$ cat src/rtl/out_display_pkg.sv
// Shared types and constants for the BCD display controller.
// Holds the converter FSM encoding, 7-segment glyphs and the double-dabble digit adjust.
package out_display_pkg;

    typedef enum logic {
        S_IDLE    = 1'b0,
        S_CONVERT = 1'b1
    } state_t;

    // Segment order {g,f,e,d,c,b,a}, active-high
    localparam logic [6:0] SEG_0 = 7'b0111111;
    localparam logic [6:0] SEG_1 = 7'b0000110;
    localparam logic [6:0] SEG_2 = 7'b1011011;
    localparam logic [6:0] SEG_3 = 7'b1001111;
    localparam logic [6:0] SEG_4 = 7'b1100110;
    localparam logic [6:0] SEG_5 = 7'b1101101;
    localparam logic [6:0] SEG_6 = 7'b1111101;
    localparam logic [6:0] SEG_7 = 7'b0000111;
    localparam logic [6:0] SEG_8 = 7'b1111111;
    localparam logic [6:0] SEG_9 = 7'b1101111;

    function automatic logic [3:0] dd_adjust(input logic [3:0] digit);
        return (digit >= 4'd5) ? digit + 4'd3 : digit;
    endfunction

endpackage

$ cat src/rtl/seg7_decode.sv
// Combinational BCD digit to 7-segment decoder; non-decimal codes go dark.
module seg7_decode
    import out_display_pkg::*;
(
    input  logic [3:0] bcd,
    output logic [6:0] seg_c
);

    always_comb begin
        seg_c = 7'b0000000;
        case (bcd)
            4'd0: seg_c = SEG_0;
            4'd1: seg_c = SEG_1;
            4'd2: seg_c = SEG_2;
            4'd3: seg_c = SEG_3;
            4'd4: seg_c = SEG_4;
            4'd5: seg_c = SEG_5;
            4'd6: seg_c = SEG_6;
            4'd7: seg_c = SEG_7;
            4'd8: seg_c = SEG_8;
            4'd9: seg_c = SEG_9;
            default: seg_c = 7'b0000000;
        endcase
    end

endmodule

$ cat src/rtl/out_display_ctrl.sv
// Binary-to-BCD converter (serial double dabble) driving a multiplexed 7-segment display.
// A load during conversion is parked in a one-deep pending slot (last value wins).
module out_display_ctrl
    import out_display_pkg::*;
#(
    parameter int unsigned WIDTH    = 8,
    parameter int unsigned DIGITS   = 3,
    parameter int unsigned SCAN_DIV = 1024,
    parameter bit          BLANK_LZ = 1'b1
) (
    input  logic                clk,
    input  logic                rst_n,
    input  logic                clk_en,
    input  logic                i_load_enable,
    input  logic [WIDTH-1:0]    i_load_data,
    output logic [4*DIGITS-1:0] o_bcd,
    output logic [6:0]          o_seg,
    output logic [DIGITS-1:0]   o_digit_sel,
    output logic                o_busy
);

    localparam int unsigned BCD_W  = 4 * DIGITS;
    localparam int unsigned CNT_W  = $clog2(WIDTH + 1);
    localparam int unsigned SCAN_W = (SCAN_DIV > 1) ? $clog2(SCAN_DIV) : 1;
    localparam int unsigned IDX_W  = (DIGITS > 1) ? $clog2(DIGITS) : 1;

    state_t              state_q, state_d;
    logic [WIDTH-1:0]    shift_q, shift_d;
    logic [BCD_W-1:0]    acc_q, acc_d;
    logic [CNT_W-1:0]    cnt_q, cnt_d;
    logic                pend_q, pend_d;
    logic [WIDTH-1:0]    pend_data_q, pend_data_d;
    logic [BCD_W-1:0]    bcd_d;
    logic [SCAN_W-1:0]   scan_q, scan_d;
    logic [IDX_W-1:0]    idx_q, idx_d;
    logic [6:0]          seg_d;
    logic [DIGITS-1:0]   sel_d;
    logic                busy_d;

    logic [BCD_W-1:0]       acc_adj_c;
    logic [BCD_W+WIDTH-1:0] step_c;
    logic [3:0]             cur_digit_c;
    logic [6:0]             dec_seg_c;
    logic                   nz_above_c;

    // One double-dabble step: adjust every digit, then shift the whole chain left
    always_comb begin
        acc_adj_c = acc_q;
        for (int d = 0; d < int'(DIGITS); d++) begin
            acc_adj_c[4*d +: 4] = dd_adjust(acc_q[4*d +: 4]);
        end
        step_c = {acc_adj_c, shift_q} << 1;
    end

    // Converter FSM, pending slot and scan counter
    always_comb begin
        state_d     = state_q;
        shift_d     = shift_q;
        acc_d       = acc_q;
        cnt_d       = cnt_q;
        pend_d      = pend_q;
        pend_data_d = pend_data_q;
        bcd_d       = o_bcd;
        scan_d      = scan_q;
        idx_d       = idx_q;

        if (clk_en) begin
            case (state_q)
                S_IDLE: begin
                    if (i_load_enable || pend_q) begin
                        shift_d = i_load_enable ? i_load_data : pend_data_q;
                        acc_d   = '0;
                        cnt_d   = '0;
                        pend_d  = 1'b0;
                        state_d = S_CONVERT;
                    end
                end
                S_CONVERT: begin
                    acc_d   = step_c[BCD_W+WIDTH-1:WIDTH];
                    shift_d = step_c[WIDTH-1:0];
                    cnt_d   = cnt_q + CNT_W'(1);
                    if (cnt_q == CNT_W'(WIDTH - 1)) begin
                        bcd_d   = step_c[BCD_W+WIDTH-1:WIDTH];
                        state_d = S_IDLE;
                    end
                    if (i_load_enable) begin
                        pend_d      = 1'b1;
                        pend_data_d = i_load_data;
                    end
                end
                default: state_d = S_IDLE;
            endcase

            if (scan_q == SCAN_W'(SCAN_DIV - 1)) begin
                scan_d = '0;
                idx_d  = (idx_q == IDX_W'(DIGITS - 1)) ? '0 : idx_q + IDX_W'(1);
            end else begin
                scan_d = scan_q + SCAN_W'(1);
            end
        end
    end

    // Display outputs are computed from next-state values so they register in step with o_bcd
    always_comb begin
        cur_digit_c = 4'd0;
        nz_above_c  = 1'b0;
        sel_d       = '0;
        for (int d = 0; d < int'(DIGITS); d++) begin
            if (IDX_W'(d) == idx_d) begin
                cur_digit_c = bcd_d[4*d +: 4];
                sel_d[d]    = 1'b1;
            end
            if ((IDX_W'(d) >= idx_d) && (bcd_d[4*d +: 4] != 4'd0)) begin
                nz_above_c = 1'b1;
            end
        end
        seg_d = dec_seg_c;
        if (BLANK_LZ && (idx_d != '0) && !nz_above_c) begin
            seg_d = 7'b0000000;
        end
        busy_d = (state_d == S_CONVERT) || pend_d;
    end

    seg7_decode u_seg7_decode (
        .bcd   (cur_digit_c),
        .seg_c (dec_seg_c)
    );

    always_ff @(posedge clk or negedge rst_n) begin
        if (!rst_n) begin
            state_q     <= S_IDLE;
            shift_q     <= '0;
            acc_q       <= '0;
            cnt_q       <= '0;
            pend_q      <= 1'b0;
            pend_data_q <= '0;
            o_bcd       <= '0;
            scan_q      <= '0;
            idx_q       <= '0;
            o_seg       <= SEG_0;
            o_digit_sel <= DIGITS'(1);
            o_busy      <= 1'b0;
        end else begin
            state_q     <= state_d;
            shift_q     <= shift_d;
            acc_q       <= acc_d;
            cnt_q       <= cnt_d;
            pend_q      <= pend_d;
            pend_data_q <= pend_data_d;
            o_bcd       <= bcd_d;
            scan_q      <= scan_d;
            idx_q       <= idx_d;
            o_seg       <= seg_d;
            o_digit_sel <= sel_d;
            o_busy      <= busy_d;
        end
    end

endmodule

$ cat config.mk
export PLATFORM = asap7
export DESIGN_NAME = out_display_ctrl
export DESIGN_NICKNAME = d
export VERILOG_FILES = /design/src/rtl/out_display_pkg.sv /design/src/rtl/seg7_decode.sv /design/src/rtl/out_display_ctrl.sv
export SDC_FILE = /design/constraint.sdc
export NUM_CORES = 1
export LEC_CHECK = 0
export CORE_ASPECT_RATIO = 0.75
export CORE_UTILIZATION = 68
export CORNER = WC
export DETAILED_ROUTE_END_ITERATION = 10
export DONT_BUFFER_PORTS = 1
export PLACE_DENSITY = 0.89
export SETUP_SLACK_MARGIN = 20.0
export SLEW_MARGIN = 0
export SYNTH_ARGS = -nofsm -noshare
export SYNTH_HDL_FRONTEND = slang
export SYNTH_SLANG_ARGS = --single-unit
$ cat constraint.sdc
# times in ps, capacitances in fF
create_clock -name clk -period 1593 [get_ports clk]
set_clock_uncertainty 10 [all_clocks]
set_input_delay 159.3 -clock clk [delete_from_list [all_inputs] [get_ports clk]]
set_output_delay 159.3 -clock clk [all_outputs]
set_load 10 [all_outputs]
---- After elaboration in Yosys (flattened, before gate mapping) ----
Memory sizes are Yosys's and may differ from the RTL's.
Cells that the tools add are included.
word-level totals
  flip-flop bits (word level) ............. 69
  bits in read-only memories .............. 112
  input port bits ......................... 12
  word-level logic and storage cells ...... 81
  memories kept ........................... 1
cells by class
  $add $sub $neg .......................... 6
  order comparisons ....................... 6
  equality and inequality tests ........... 6
  multiplexer cells ....................... 35
  bitwise gates (word level) .............. 1
  reductions and logical operators ........ 14
memory list
  name              words  width  rd ports  clocked after memory_dff  wr ports  line               source
  (name not given)  16     7      1         0                         0         seg7_decode.sv:11  case (bcd)
operator list
  operator               number
  $mux 12                4
  $mux 4                 6
  $pmux 12 s2            1
  $mux 8                 2
  $pmux 8 s2             1
  $ge 4x3->1 const B     3
  $mux 1                 12
  $reduce_bool 4->1      3
  $add 10x1->10 const B  1
  $eq 10x10->1 const B   1
  $mux 10                1
  $add 4x2->4 const B    2
  $pmux 4 s2             1
  $mux 7                 1
  $mux 2                 3
  $add 4x1->4 const B    1
  $eq 4x3->1 const B     1
  $ge 1x2->1 const A     2
  $logic_and 1x1->1      4
  $pmux 1 s2             2
  $reduce_and 2->1       2
  $add 3x2->3 const B    1
  $mux 3                 1
  $add 2x1->2 const B    1
  other kinds (10)       11

---- Longest topological paths before layout ----
Gate-level depths: netlist (run 1).
  depth in word-level cells ............... 13
  depth in mapped cells ................... 13

---- Modules after synthesis ----
Synthesis (run 1) repeated with hierarchy kept, for this count alone.
second synthesis, totals
  cell total of the unflattened synthesis .. 374
  area total of the unflattened synthesis .. 54.427 um^2
by module, submodules not included
  module            times used  cells each  area an instance (um^2)  sequential area each (um^2)
  out_display_ctrl  1           349         52.124                   26.157
  seg7_decode       1           25          2.304                    0.000

---- Least setup slack after synthesis (run 1) ----
OpenSTA, ideal clock, no wires.
  path type ............................... input to register
  start ................................... in clk_en
  end ..................................... reg o_seg[4]
  setup time .............................. 32.5 ps
  data arrival time ....................... 623.5 ps
  setup slack ............................. 927.0 ps
  stages .................................. 11
  path through ............................ INVx1 > OR4x1 > BUFx2 > NOR2x1 > BUFx2 > OR3x1 > AND5x1 > AO221x1 > AND2x4 > OA211x2 > BUFx6f
on the way
  word-level cells in the longest chain between the ends .. 9
  elaborated cells on any way between the ends .. 25
RTL lines
  element                                               line                     source
  start, declared                                       out_display_ctrl.sv:13   input logic clk_en,
  branches (longest 8 deep; another with $mem_v2 16x7)  -
  $mux 7 *                                              out_display_ctrl.sv:118  if (BLANK_LZ && (idx_d != '0) && !nz_above_c) begin
  net seg_d[4]                                          out_display_ctrl.sv:36   logic [6:0] seg_d;
  end signal, assigned                                  out_display_ctrl.sv:153  o_seg <= seg_d;
  end, declared                                         out_display_ctrl.sv:17   output logic [6:0] o_seg,
Mark *: on every way through the listed nets, which the timed path passes.
A chain may end at the register's enable or synchronous reset.

---- Worst setup path in the final report (run 1) ----
  start ................................... reg state_q
  end ..................................... reg o_seg[4]
on the way
  word-level cells in the longest chain between the ends .. 10
  elaborated cells on any way between the ends .. 18
RTL lines
  element                                               line                     source
  start, declared                                       out_display_ctrl.sv:27   state_t state_q, state_d;
  start signal, assigned                                out_display_ctrl.sv:144  state_q <= state_d;
  $mux 12 *                                             out_display_ctrl.sv:68   case (state_q)
  $mux 12 *                                             out_display_ctrl.sv:67   if (clk_en) begin
  branches (longest 7 deep; another with $mem_v2 16x7)  -
  $mux 7 *                                              out_display_ctrl.sv:118
Mark *: on every way between the ends.

==> results of run 1 <==
==> cells in the mapped netlist (4+ instances only) <==
master       number
DFFASRHQNx1      69
INVx1            44
NAND2x1          35
OA21x2           33
BUFx2            26
OR3x1            22
AO21x1           21
OAI21x1          19
AND2x2           18
NOR2x1           13
OA211x2          13
AO221x1           9
AND3x1            6
AO32x1            6
XOR2x2            6
OAI22x1           5
OR2x2             5
OR4x1             5
NOR3x1            4
XNOR2x2           4
==> how the worst max path moves through the flow <==
stage	start	endpoint	slack (ps)	cells after the start
6_report	state_q$_DFF_PN0_	o_seg[4]$_DFF_PN1_	811	9
4_1_cts	state_q$_DFF_PN0_	o_seg[4]$_DFF_PN1_	821	9
5_1_grt	state_q$_DFF_PN0_	o_seg[4]$_DFF_PN1_	787	9
3_3_place_gp	state_q$_DFF_PN0_	o_seg[4]$_DFF_PN1_	846	9
2_1_floorplan	clk_en	o_seg[4]$_DFF_PN1_	927	11
3_5_place_dp	state_q$_DFF_PN0_	o_seg[4]$_DFF_PN1_	827	9
==> routing by layer <==
metal / vias to the layer above / track usage (%) / share of wire [%]
M2: 2020 / 23.9 / 35
M3: 296 / 17.9 / 47
M6: 0 / 0 / 0
M1: 1344 / - / -
M5: 0 / 2.80 / 2.5
M7: - / 0 / 0
M4: 23 / 3.53 / 15
==> placed cells by master, fill, tap and decap left out, drive strengths merged <==
master and count:
DFFASRHQN 69, TIEHI 69, INV 47, NAND2 35, OA21 33, OR3 22, AO21 21, OAI21 19
AND2 19, BUF 15, NOR2 13, OA211 13, AO221 10, AND3 6, AO32 6, XOR2 6
OR2 5, OR4 5, OAI22 5, NOR3 4, XNOR2 4, AOI21 3, OR5 2, AND5 2
AO211 2, AND4 1, AO22 1, OA221 1, OA33 1, AO31 1
==> logic make-up (layout without fill, tap and decap cells) <==
kind of cell	Yosys count	after routing	synth area share, %
DFF	69	69	46.6
and+or+nand+nor	114	114	18.7
other	1	69	0.0779
buffers and inverters	75	62	7.89
AOI/OAI and AO/OA	116	116	23.9
xor gates and xnor gates	10	10	2.86
==> cell type report <==
cell class                 instances  area [um^2]  share of cell area (%)
sequential                        69         26.2                    43.7
multi-input combinational        240         25.5                    42.7
tie                               69         3.02                    5.05
inverter                          44         1.92                    3.22
tap                               56         1.63                    2.73
clock buffer                      13         1.18                    1.97
clock inverter                     3        0.219                   0.366
timing repair buffer               2        0.146                   0.244
==> power groups by stage <==
stage	Combinational (mW)	Clock, mW	Sequential, mW
global route	0.0930	0.0245	0.0759
finish	0.0893	0.0231	0.0746
floorplan	0.0904	0	0.0712
CTS	0.0892	0.0233	0.0745
global placement	0.0879	0	0.0751
detailed placement	0.0889	0	0.0757
==> sequential cells by signal (all words and copies together) (netlist names) <==
name,flops
shift_q,8
o_bcd,12
o_busy,1
o_seg,7
o_digit_sel,3
pend_q,1
acc_q,12
cnt_q,4
idx_q,2
pend_data_q,8
scan_q,10
state_q,1
==> metrics by stage <==
step,worst slack (ps),instances,power (mW),hold slack [ps],instance area [um^2]
after floorplan,927,453,0.162,68.2,59.1
after global placement,846,479,0.163,69.9,58.3
after detailed placement,827,479,0.165,72.4,58.3
after CTS,821,495,0.187,3.72,59.7
after global routing,787,496,0.193,0.179,59.8
final,811,496,0.187,10.0,59.8
==> timing repair <==
| item | 4_1_cts | 5_1_grt |
|---|---|---|
| hold buffers | 0 | 1 |
| setup endpoints to repair | 0 | 0 |
| hold endpoints to repair | 0 | 2 |
==> worst register-to-register path, stage by stage, from the launching register on <==
cell	delay (ps)
DFFASRHQNx1	150
INVx1	114
AND4x1	133
OA211x2	58
AO21x1	33
OR3x1	30
AND5x1	85
AO221x1	65
AND2x4	39
OA211x2	39
==> reports/metrics.csv, run 1 <==
metric;value;unit
Yosys top cell area share;46.6;%
RSZ-0062 raised after global routing;false;
wire length on M2;323;um
number of buffers and inverters on the critical path;1;
Tmin final;782;ps
CP dominant cell by count;OA211x2;
Sw Pwr;0.0823;mW
Leak;532;nW
die area;123;um^2
M3 WL;441;um
global placement routability congestion;0.553;
pwr dens;3130;nW/um^2
crit path kind;reg2reg;
CP Launch Type;flip-flop;
share of post-route cells with drive strength above 1;23.6;%
Top Ports;35;
Port Buffers;0;
CP Cell Sequence;INVx1 -> AND4x1 -> OA211x2 -> AO21x1 -> OR3x1 -> AND5x1 -> AO221x1 -> AND2x4 -> OA211x2;
Top FF cell, synth;DFFASRHQNx1;
setup_tns;0;ps
fillcell total;371;
# H-tree levels;3;
M4 WL;140;um
Hold Vio Cnt, Final;0;
Initial DRT Pass Iterations;4;
clock network power share;12.3;%
ys async rst share;100;%
maximum vdd drop;1680;uV
Util after Layout;75.9;%
internal cell power;0.104;mW
nets;447;
Post CTS Setup Buffer Count;0;
Routed Antenna Nets;0;
CP peak stage delay;150;ps
CP required;1652;ps
Worst R2R Start;state_q$_DFF_PN0_;
via count;3683;
worst-margin pin slew;250;ps
post-synthesis cell type count;34;
R2R depth;9;
DR DRC count;0;
Synth Instances;385;
register share of total power;39.9;%
WL final;929;um
Num Clock Sinks;69;
antenna cell count;0;
Comb power frac;47.8;%
worst hold path type;in2async;
Final HPWL DP;678;um
worst-path maximum fanout;17;
clk buf depth;2;
CTS clk-pin slew, worst paths;53;ps
starting DRC count in detailed routing;63;
TritonCTS clock tree;built;
Max-cap violations;0;
first-pass GRT wire length;1550;um
top cells by area, synth;DFFASRHQNx1 (47%), OA21x2 (6.0%), NAND2x1 (5.5%), OAI21x1 (3.9%), INVx1 (3.4%);
total global routing overflow;0;
Synth area leader;DFFASRHQNx1;
Max Fclk;1280;MHz
Worst R2R End;o_seg[4]$_DFF_PN1_;
die width;12.5;um
headroom to the max-slew limit;21.9;%
Via density;7.43;
Final period util;49.1;%
clock root cell;BUFx2;
Worst-Skew Late Latency;96;ps
Synth Warn #;1;
Avg Inst Size Synth;0.146;um^2
Resize count post-CTS;0;
Starting Density;71.3;%
Setup Viol. Count Final;0;
slowest CP cell;DFFASRHQNx1;
Seq cells post-synth;69;
chip height;9.87;um
largest delay contributor family on the critical path;simple AND/OR/NAND/NOR gates;
vias in the first global route;3236;
fin. max-slew vios;0;
row cnt;28;
pin count of the biggest net entering global routing;70;
Switching Share;44.0;%
Worst setup EP type;flip-flop;
CORE AREA;78.8;um^2
all-layer global routing usage;9.71;%
P&R area growth vs syn;6.49;%
WL/cell;1.87;um
clock buffer count from CTS;9;
status;finished clean;
post-synthesis sequential area ratio;46.6;%
r2r setup slk;811;ps
critical path arrival;841;ps
mapped cell area;56.2;um^2
Note: power is estimated with default switching activity, not from simulation.
==> run 2, diff against run 1 <==
Settings changed: CORE_UTILIZATION 68 to 57, PLACE_DENSITY 0.89 to 0.8.
Clock period 1593 ps to 660 ps, I/O delays scaled along.
==> reports/metrics.csv, run 2 (same netlist as run 1, synthesis figures left out) <==
metric;value;unit
antenna cell count;0;
Max-cap violations;0;
slowest CP cell;DFFASRHQNx1;
M4 WL;185;um
Worst R2R End;o_seg[4]$_DFF_PN1_;
CORE AREA;95.4;um^2
total global routing overflow;0;
global placement routability congestion;0.618;
RSZ-0062 raised after global routing;false;
most frequent cells in the layout;DFFASRHQNx1 (69), TIEHIx1 (69), BUFx2 (45), INVx1 (44), NAND2x1 (35);
failing checks;negative hold slack;
Port Buffers;0;
starting DRC count in detailed routing;95;
worst-path maximum fanout;7;
capture point of the worst path;o_seg[4]$_DFF_PN1_;
Final HPWL DP;751;um
Top Ports;35;
Setup Viol. Count Final;0;
M3 WL;464;um
stages on the worst setup path;9;
Hold Vio Cnt, Final;7;
Worst setup EP type;flip-flop;
row cnt;31;
die area;143;um^2
CTS clk-pin slew, worst paths;32;ps
clock root cell;BUFx4;
Routed Antenna Nets;0;
die width;13.5;um
Num Clock Sinks;69;
Leak;599;nW
critical path arrival;703;ps
number of buffers and inverters on the critical path;1;
r2r setup slk;30;ps
fillcell total;472;
vias in the first global route;3509;
# H-tree levels;3;
TritonCTS clock tree;built;
Via density;7.18;
Starting Density;58.9;%
P&R area growth vs syn;13.6;%
all-layer global routing usage;9.36;%
Worst-Skew Late Latency;92;ps
R2R depth;9;
Tmin final;630;ps
fin. max-slew vios;0;
clk buf depth;2;
status;finished, violations left;
CP Cell Sequence;OR4x1 -> OR5x1 -> OR3x2 -> BUFx2 -> OA21x2 -> OR5x1 -> AO21x1 -> AND2x4 -> OA211x2;
pin count of the biggest net entering global routing;70;
pwr dens;7580;nW/um^2
WL/cell;1.93;um
setup_tns;0;ps
clock buffer count from CTS;9;
nets;491;
Regs by FF count;acc_q (12), o_bcd (12), scan_q (10);
chip height;10.6;um
design area;63.8;um^2
share of post-route cells with drive strength above 1;31.0;%
Initial DRT Pass Iterations;4;
final hold slack;-5.88;ps
CP dominant cell by count;OR5x1;
WL final;1050;um
CP required;733;ps
Final period util;95.4;%
CP Launch Type;flip-flop;
Placed Area;59.9;um^2
worst hold path type;in2async;
Critical Path Start;scan_q[4]$_DFFE_PN0P_;
crit path kind;reg2reg;
worst-margin pin slew;220;ps
via count;3918;
maximum vdd drop;1720;uV
Worst R2R Start;scan_q[4]$_DFFE_PN0P_;
Max Fclk;1590;MHz
largest delay contributor family on the critical path;simple AND/OR/NAND/NOR gates;
wire length on M2;378;um
CP peak stage delay;106;ps
headroom to the max-slew limit;31.3;%
first-pass GRT wire length;1700;um
DR DRC count;0;
run 2: metal layers:
layer,GRT usage [%],part of all wire [%],up-vias
M1,-,-,1432
M2,24.0,36,2115
M3,16.1,44,342
M4,3.96,18,29
M5,2.37,2.3,0
M6,0,0,0
M7,0,0,-
run 2: stage by stage:
stage / instances / util [%] / setup slack [ps] / power (mW)
2_1_floorplan: 453 / - / 20.1 / 0.389
6_report: 546 / 66.9 / 30.0 / 0.483
5_1_grt: 546 / 66.9 / 19.4 / 0.499
4_1_cts: 541 / 66.5 / 20.3 / 0.481
3_3_place_gp: 504 / 62.8 / 25.4 / 0.401
3_5_place_dp: 504 / 62.8 / 16.7 / 0.404
run 2: final cells by class:
| class | instances | area (um^2) | area share (%) |
|---|---|---|---|
| clock buffers | 14 | 1.72 | 2.70 |
| flip-flops and latches | 69 | 26.2 | 41.0 |
| tie cells | 69 | 3.02 | 4.73 |
| well taps | 62 | 1.81 | 2.83 |
| multi-input cells | 240 | 25.6 | 40.1 |
| clock inverters | 2 | 0.160 | 0.251 |
| repair buffers | 46 | 3.47 | 5.44 |
| inverters | 44 | 1.92 | 3.02 |
run 2: repair_timing:
action | 4_1_cts | 5_1_grt
setup buffers | 1 | 4
endpoints found under the hold margin | 84 | 1
hold buffers | 20 | 1
setup endpoints to repair | 4 | 6
pin swaps | 0 | 2
run 2: worst min path at each step:
stage	startpoint	to	slack, ps	cells after the start
finish	rst_n	o_seg[6]$_DFF_PN0_	-6	2
global route	rst_n	o_bcd[3]$_DFF_PN0_	0.2	2
global placement	rst_n	o_seg[5]$_DFF_PN1_	19	0
detailed placement	rst_n	o_seg[1]$_DFF_PN1_	19	0
CTS	i_load_enable	shift_q[0]$_DFFE_PN0P_	2	3
floorplan	rst_n	o_digit_sel[0]$_DFF_PN1_	13	0
run 2: power by group:
part / switching, mW / internal, mW / total, mW
logic: 0.143 / 0.0943 / 0.237
clock network: 0.0338 / 0.0382 / 0.0720
registers: 0.0301 / 0.144 / 0.174
run 2: worst register-to-register path, delay by kind of cell (launching register included):
family | cells | stage delay (ps)
DFF | 1 | 106
AOI/OAI and AO/OA | 3 | 135
buffers and inverters | 1 | 48
and+or+nand+nor | 5 | 323
==> run 3, diff against run 2 <==
Settings changed: REMOVE_ABC_BUFFERS from default to 1.
==> reports/metrics.csv, run 3 (same netlist as run 1, synthesis figures left out) <==
metric;value;unit
status;finished clean;
Max-cap violations;0;
headroom to the max-slew limit;30.0;%
Worst R2R End;o_seg[4]$_DFF_PN1_;
CORE AREA;95.4;um^2
number of buffers and inverters on the critical path;1;
die area;143;um^2
P&R area growth vs syn;13.6;%
Top Ports;35;
slowest CP cell;DFFASRHQNx1;
crit path kind;reg2reg;
R2R depth;9;
WL final;1010;um
worst-path maximum fanout;7;
CP peak stage delay;96;ps
clock network power share;14.4;%
Sw Pwr;0.203;mW
Starting Density;58.9;%
Port Buffers;0;
Final period util;94.8;%
internal cell power;0.276;mW
starting DRC count in detailed routing;111;
Regs by FF count;acc_q (12), o_bcd (12), scan_q (10);
fin. max-slew vios;0;
chip height;10.6;um
CP required;732;ps
nets;491;
Max Fclk;1600;MHz
Routed Antenna Nets;0;
Hold Vio Cnt, Final;0;
Final HPWL DP;705;um
area of the multi-input gates;25.6;um^2
Via density;7.12;
critical path arrival;698;ps
Worst-Skew Late Latency;90;ps
pin count of the biggest net entering global routing;70;
all-layer global routing usage;9.03;%
M3 WL;480;um
# H-tree levels;3;
most frequent cells in the layout;DFFASRHQNx1 (69), TIEHIx1 (69), INVx1 (44), BUFx2 (41), NAND2x1 (35);
WL/cell;1.86;um
Setup Viol. Count Final;0;
final hold slack;8.15;ps
largest delay contributor family on the critical path;simple AND/OR/NAND/NOR gates;
r2r setup slk;34;ps
Initial DRT Pass Iterations;4;
first-pass GRT wire length;1640;um
Worst setup EP type;flip-flop;
Tmin final;626;ps
worst-margin pin slew;224;ps
antenna cell count;0;
Util after Layout;66.9;%
Comb power frac;49.5;%
FF/Latch Area;26.2;um^2
Switching Share;42.4;%
clk buf depth;2;
DR DRC count;0;
Num Clock Sinks;69;
clock root cell;BUFx4;
register share of total power;36.1;%
CTS clk-pin slew, worst paths;32;ps
CP Launch Type;flip-flop;
fillcell total;496;
wire length on M2;368;um
Worst R2R Start;scan_q[6]$_DFFE_PN0P_;
CP Cell Sequence;OR4x1 -> OR5x1 -> OR3x2 -> BUFx6f -> OR3x1 -> AND5x1 -> AO221x1 -> AND2x4 -> OA211x2;
worst hold path type;in2async;
maximum vdd drop;1700;uV
setup_tns;0;ps
vias in the first global route;3463;
RSZ-0062 raised after global routing;false;
row cnt;31;
clock buffer count from CTS;9;
total global routing overflow;0;
share of post-route cells with drive strength above 1;30.7;%
M4 WL;132;um
via count;3871;
die width;13.5;um
global placement routability congestion;0.565;
Leak;603;nW
pwr dens;7520;nW/um^2
TritonCTS clock tree;built;
## run 3: worst register-to-register path, stage by stage, from the launching register on
cell         delay, ps
DFFASRHQNx1         96
OR4x1               68
OR5x1               89
OR3x2               72
BUFx6f              37
OR3x1               44
AND5x1              52
AO221x1             61
AND2x4              37
OA211x2             53
## run 3: final cells by class
type | instances | area share [%]
multi-input combinational | 240 | 40.1
inverter | 44 | 3.02
tie | 69 | 4.73
tap | 62 | 2.83
sequential | 69 | 41.0
clock buffer | 14 | 2.74
timing repair buffer | 46 | 5.62
## run 3: routing by layer
metal / part of all wire [%] / global-route usage (%) / vias up
M1: - / - / 1430
M2: 36 / 21.5 / 2129
M3: 47 / 17.0 / 282
M4: 13 / 3.48 / 30
M5: 2.8 / 2.49 / 0
M6: 0 / 0 / 0
M7: 0 / 0 / -
## run 3: power groups by stage
stage / logic [mW] / registers, mW / clock network, mW
final: 0.237 / 0.173 / 0.0691
after global routing: 0.247 / 0.176 / 0.0729
after CTS: 0.236 / 0.173 / 0.0701
after detailed placement: 0.228 / 0.176 / 0
after global placement: 0.225 / 0.175 / 0
after floorplan: 0.199 / 0.177 / 0
## run 3: worst max path at each step
stage / startpoint / endpoint / slack, ps / depth (start not counted)
2_1_floorplan: state_q$_DFF_PN0_ / o_seg[4]$_DFF_PN1_ / -37 / 9
3_3_place_gp: scan_q[4]$_DFFE_PN0P_ / o_seg[4]$_DFF_PN1_ / 26 / 9
3_5_place_dp: scan_q[4]$_DFFE_PN0P_ / o_seg[4]$_DFF_PN1_ / 17 / 9
4_1_cts: scan_q[6]$_DFFE_PN0P_ / o_seg[4]$_DFF_PN1_ / 21 / 9
5_1_grt: scan_q[6]$_DFFE_PN0P_ / o_seg[4]$_DFF_PN1_ / 22 / 10
6_report: scan_q[6]$_DFFE_PN0P_ / o_seg[4]$_DFF_PN1_ / 34 / 9
## run 3: stage by stage
stage | setup WS, ps | cells | power [mW] | area, um^2
after floorplan | -36.8 | 422 | 0.376 | 56.6
after global placement | 26.0 | 503 | 0.400 | 59.9
after detailed placement | 16.8 | 503 | 0.404 | 59.9
after CTS | 21.5 | 539 | 0.479 | 63.4
after global routing | 21.6 | 544 | 0.496 | 63.8
final | 34.2 | 544 | 0.480 | 63.8
## run 3: what timing repair did
action,in CTS,in global routing
hold endpoints to repair,84,1
endpoints found under the setup margin,1,6
pin swaps,1,2
hold buffers,20,1
setup buffers,2,4
cloned,0,0
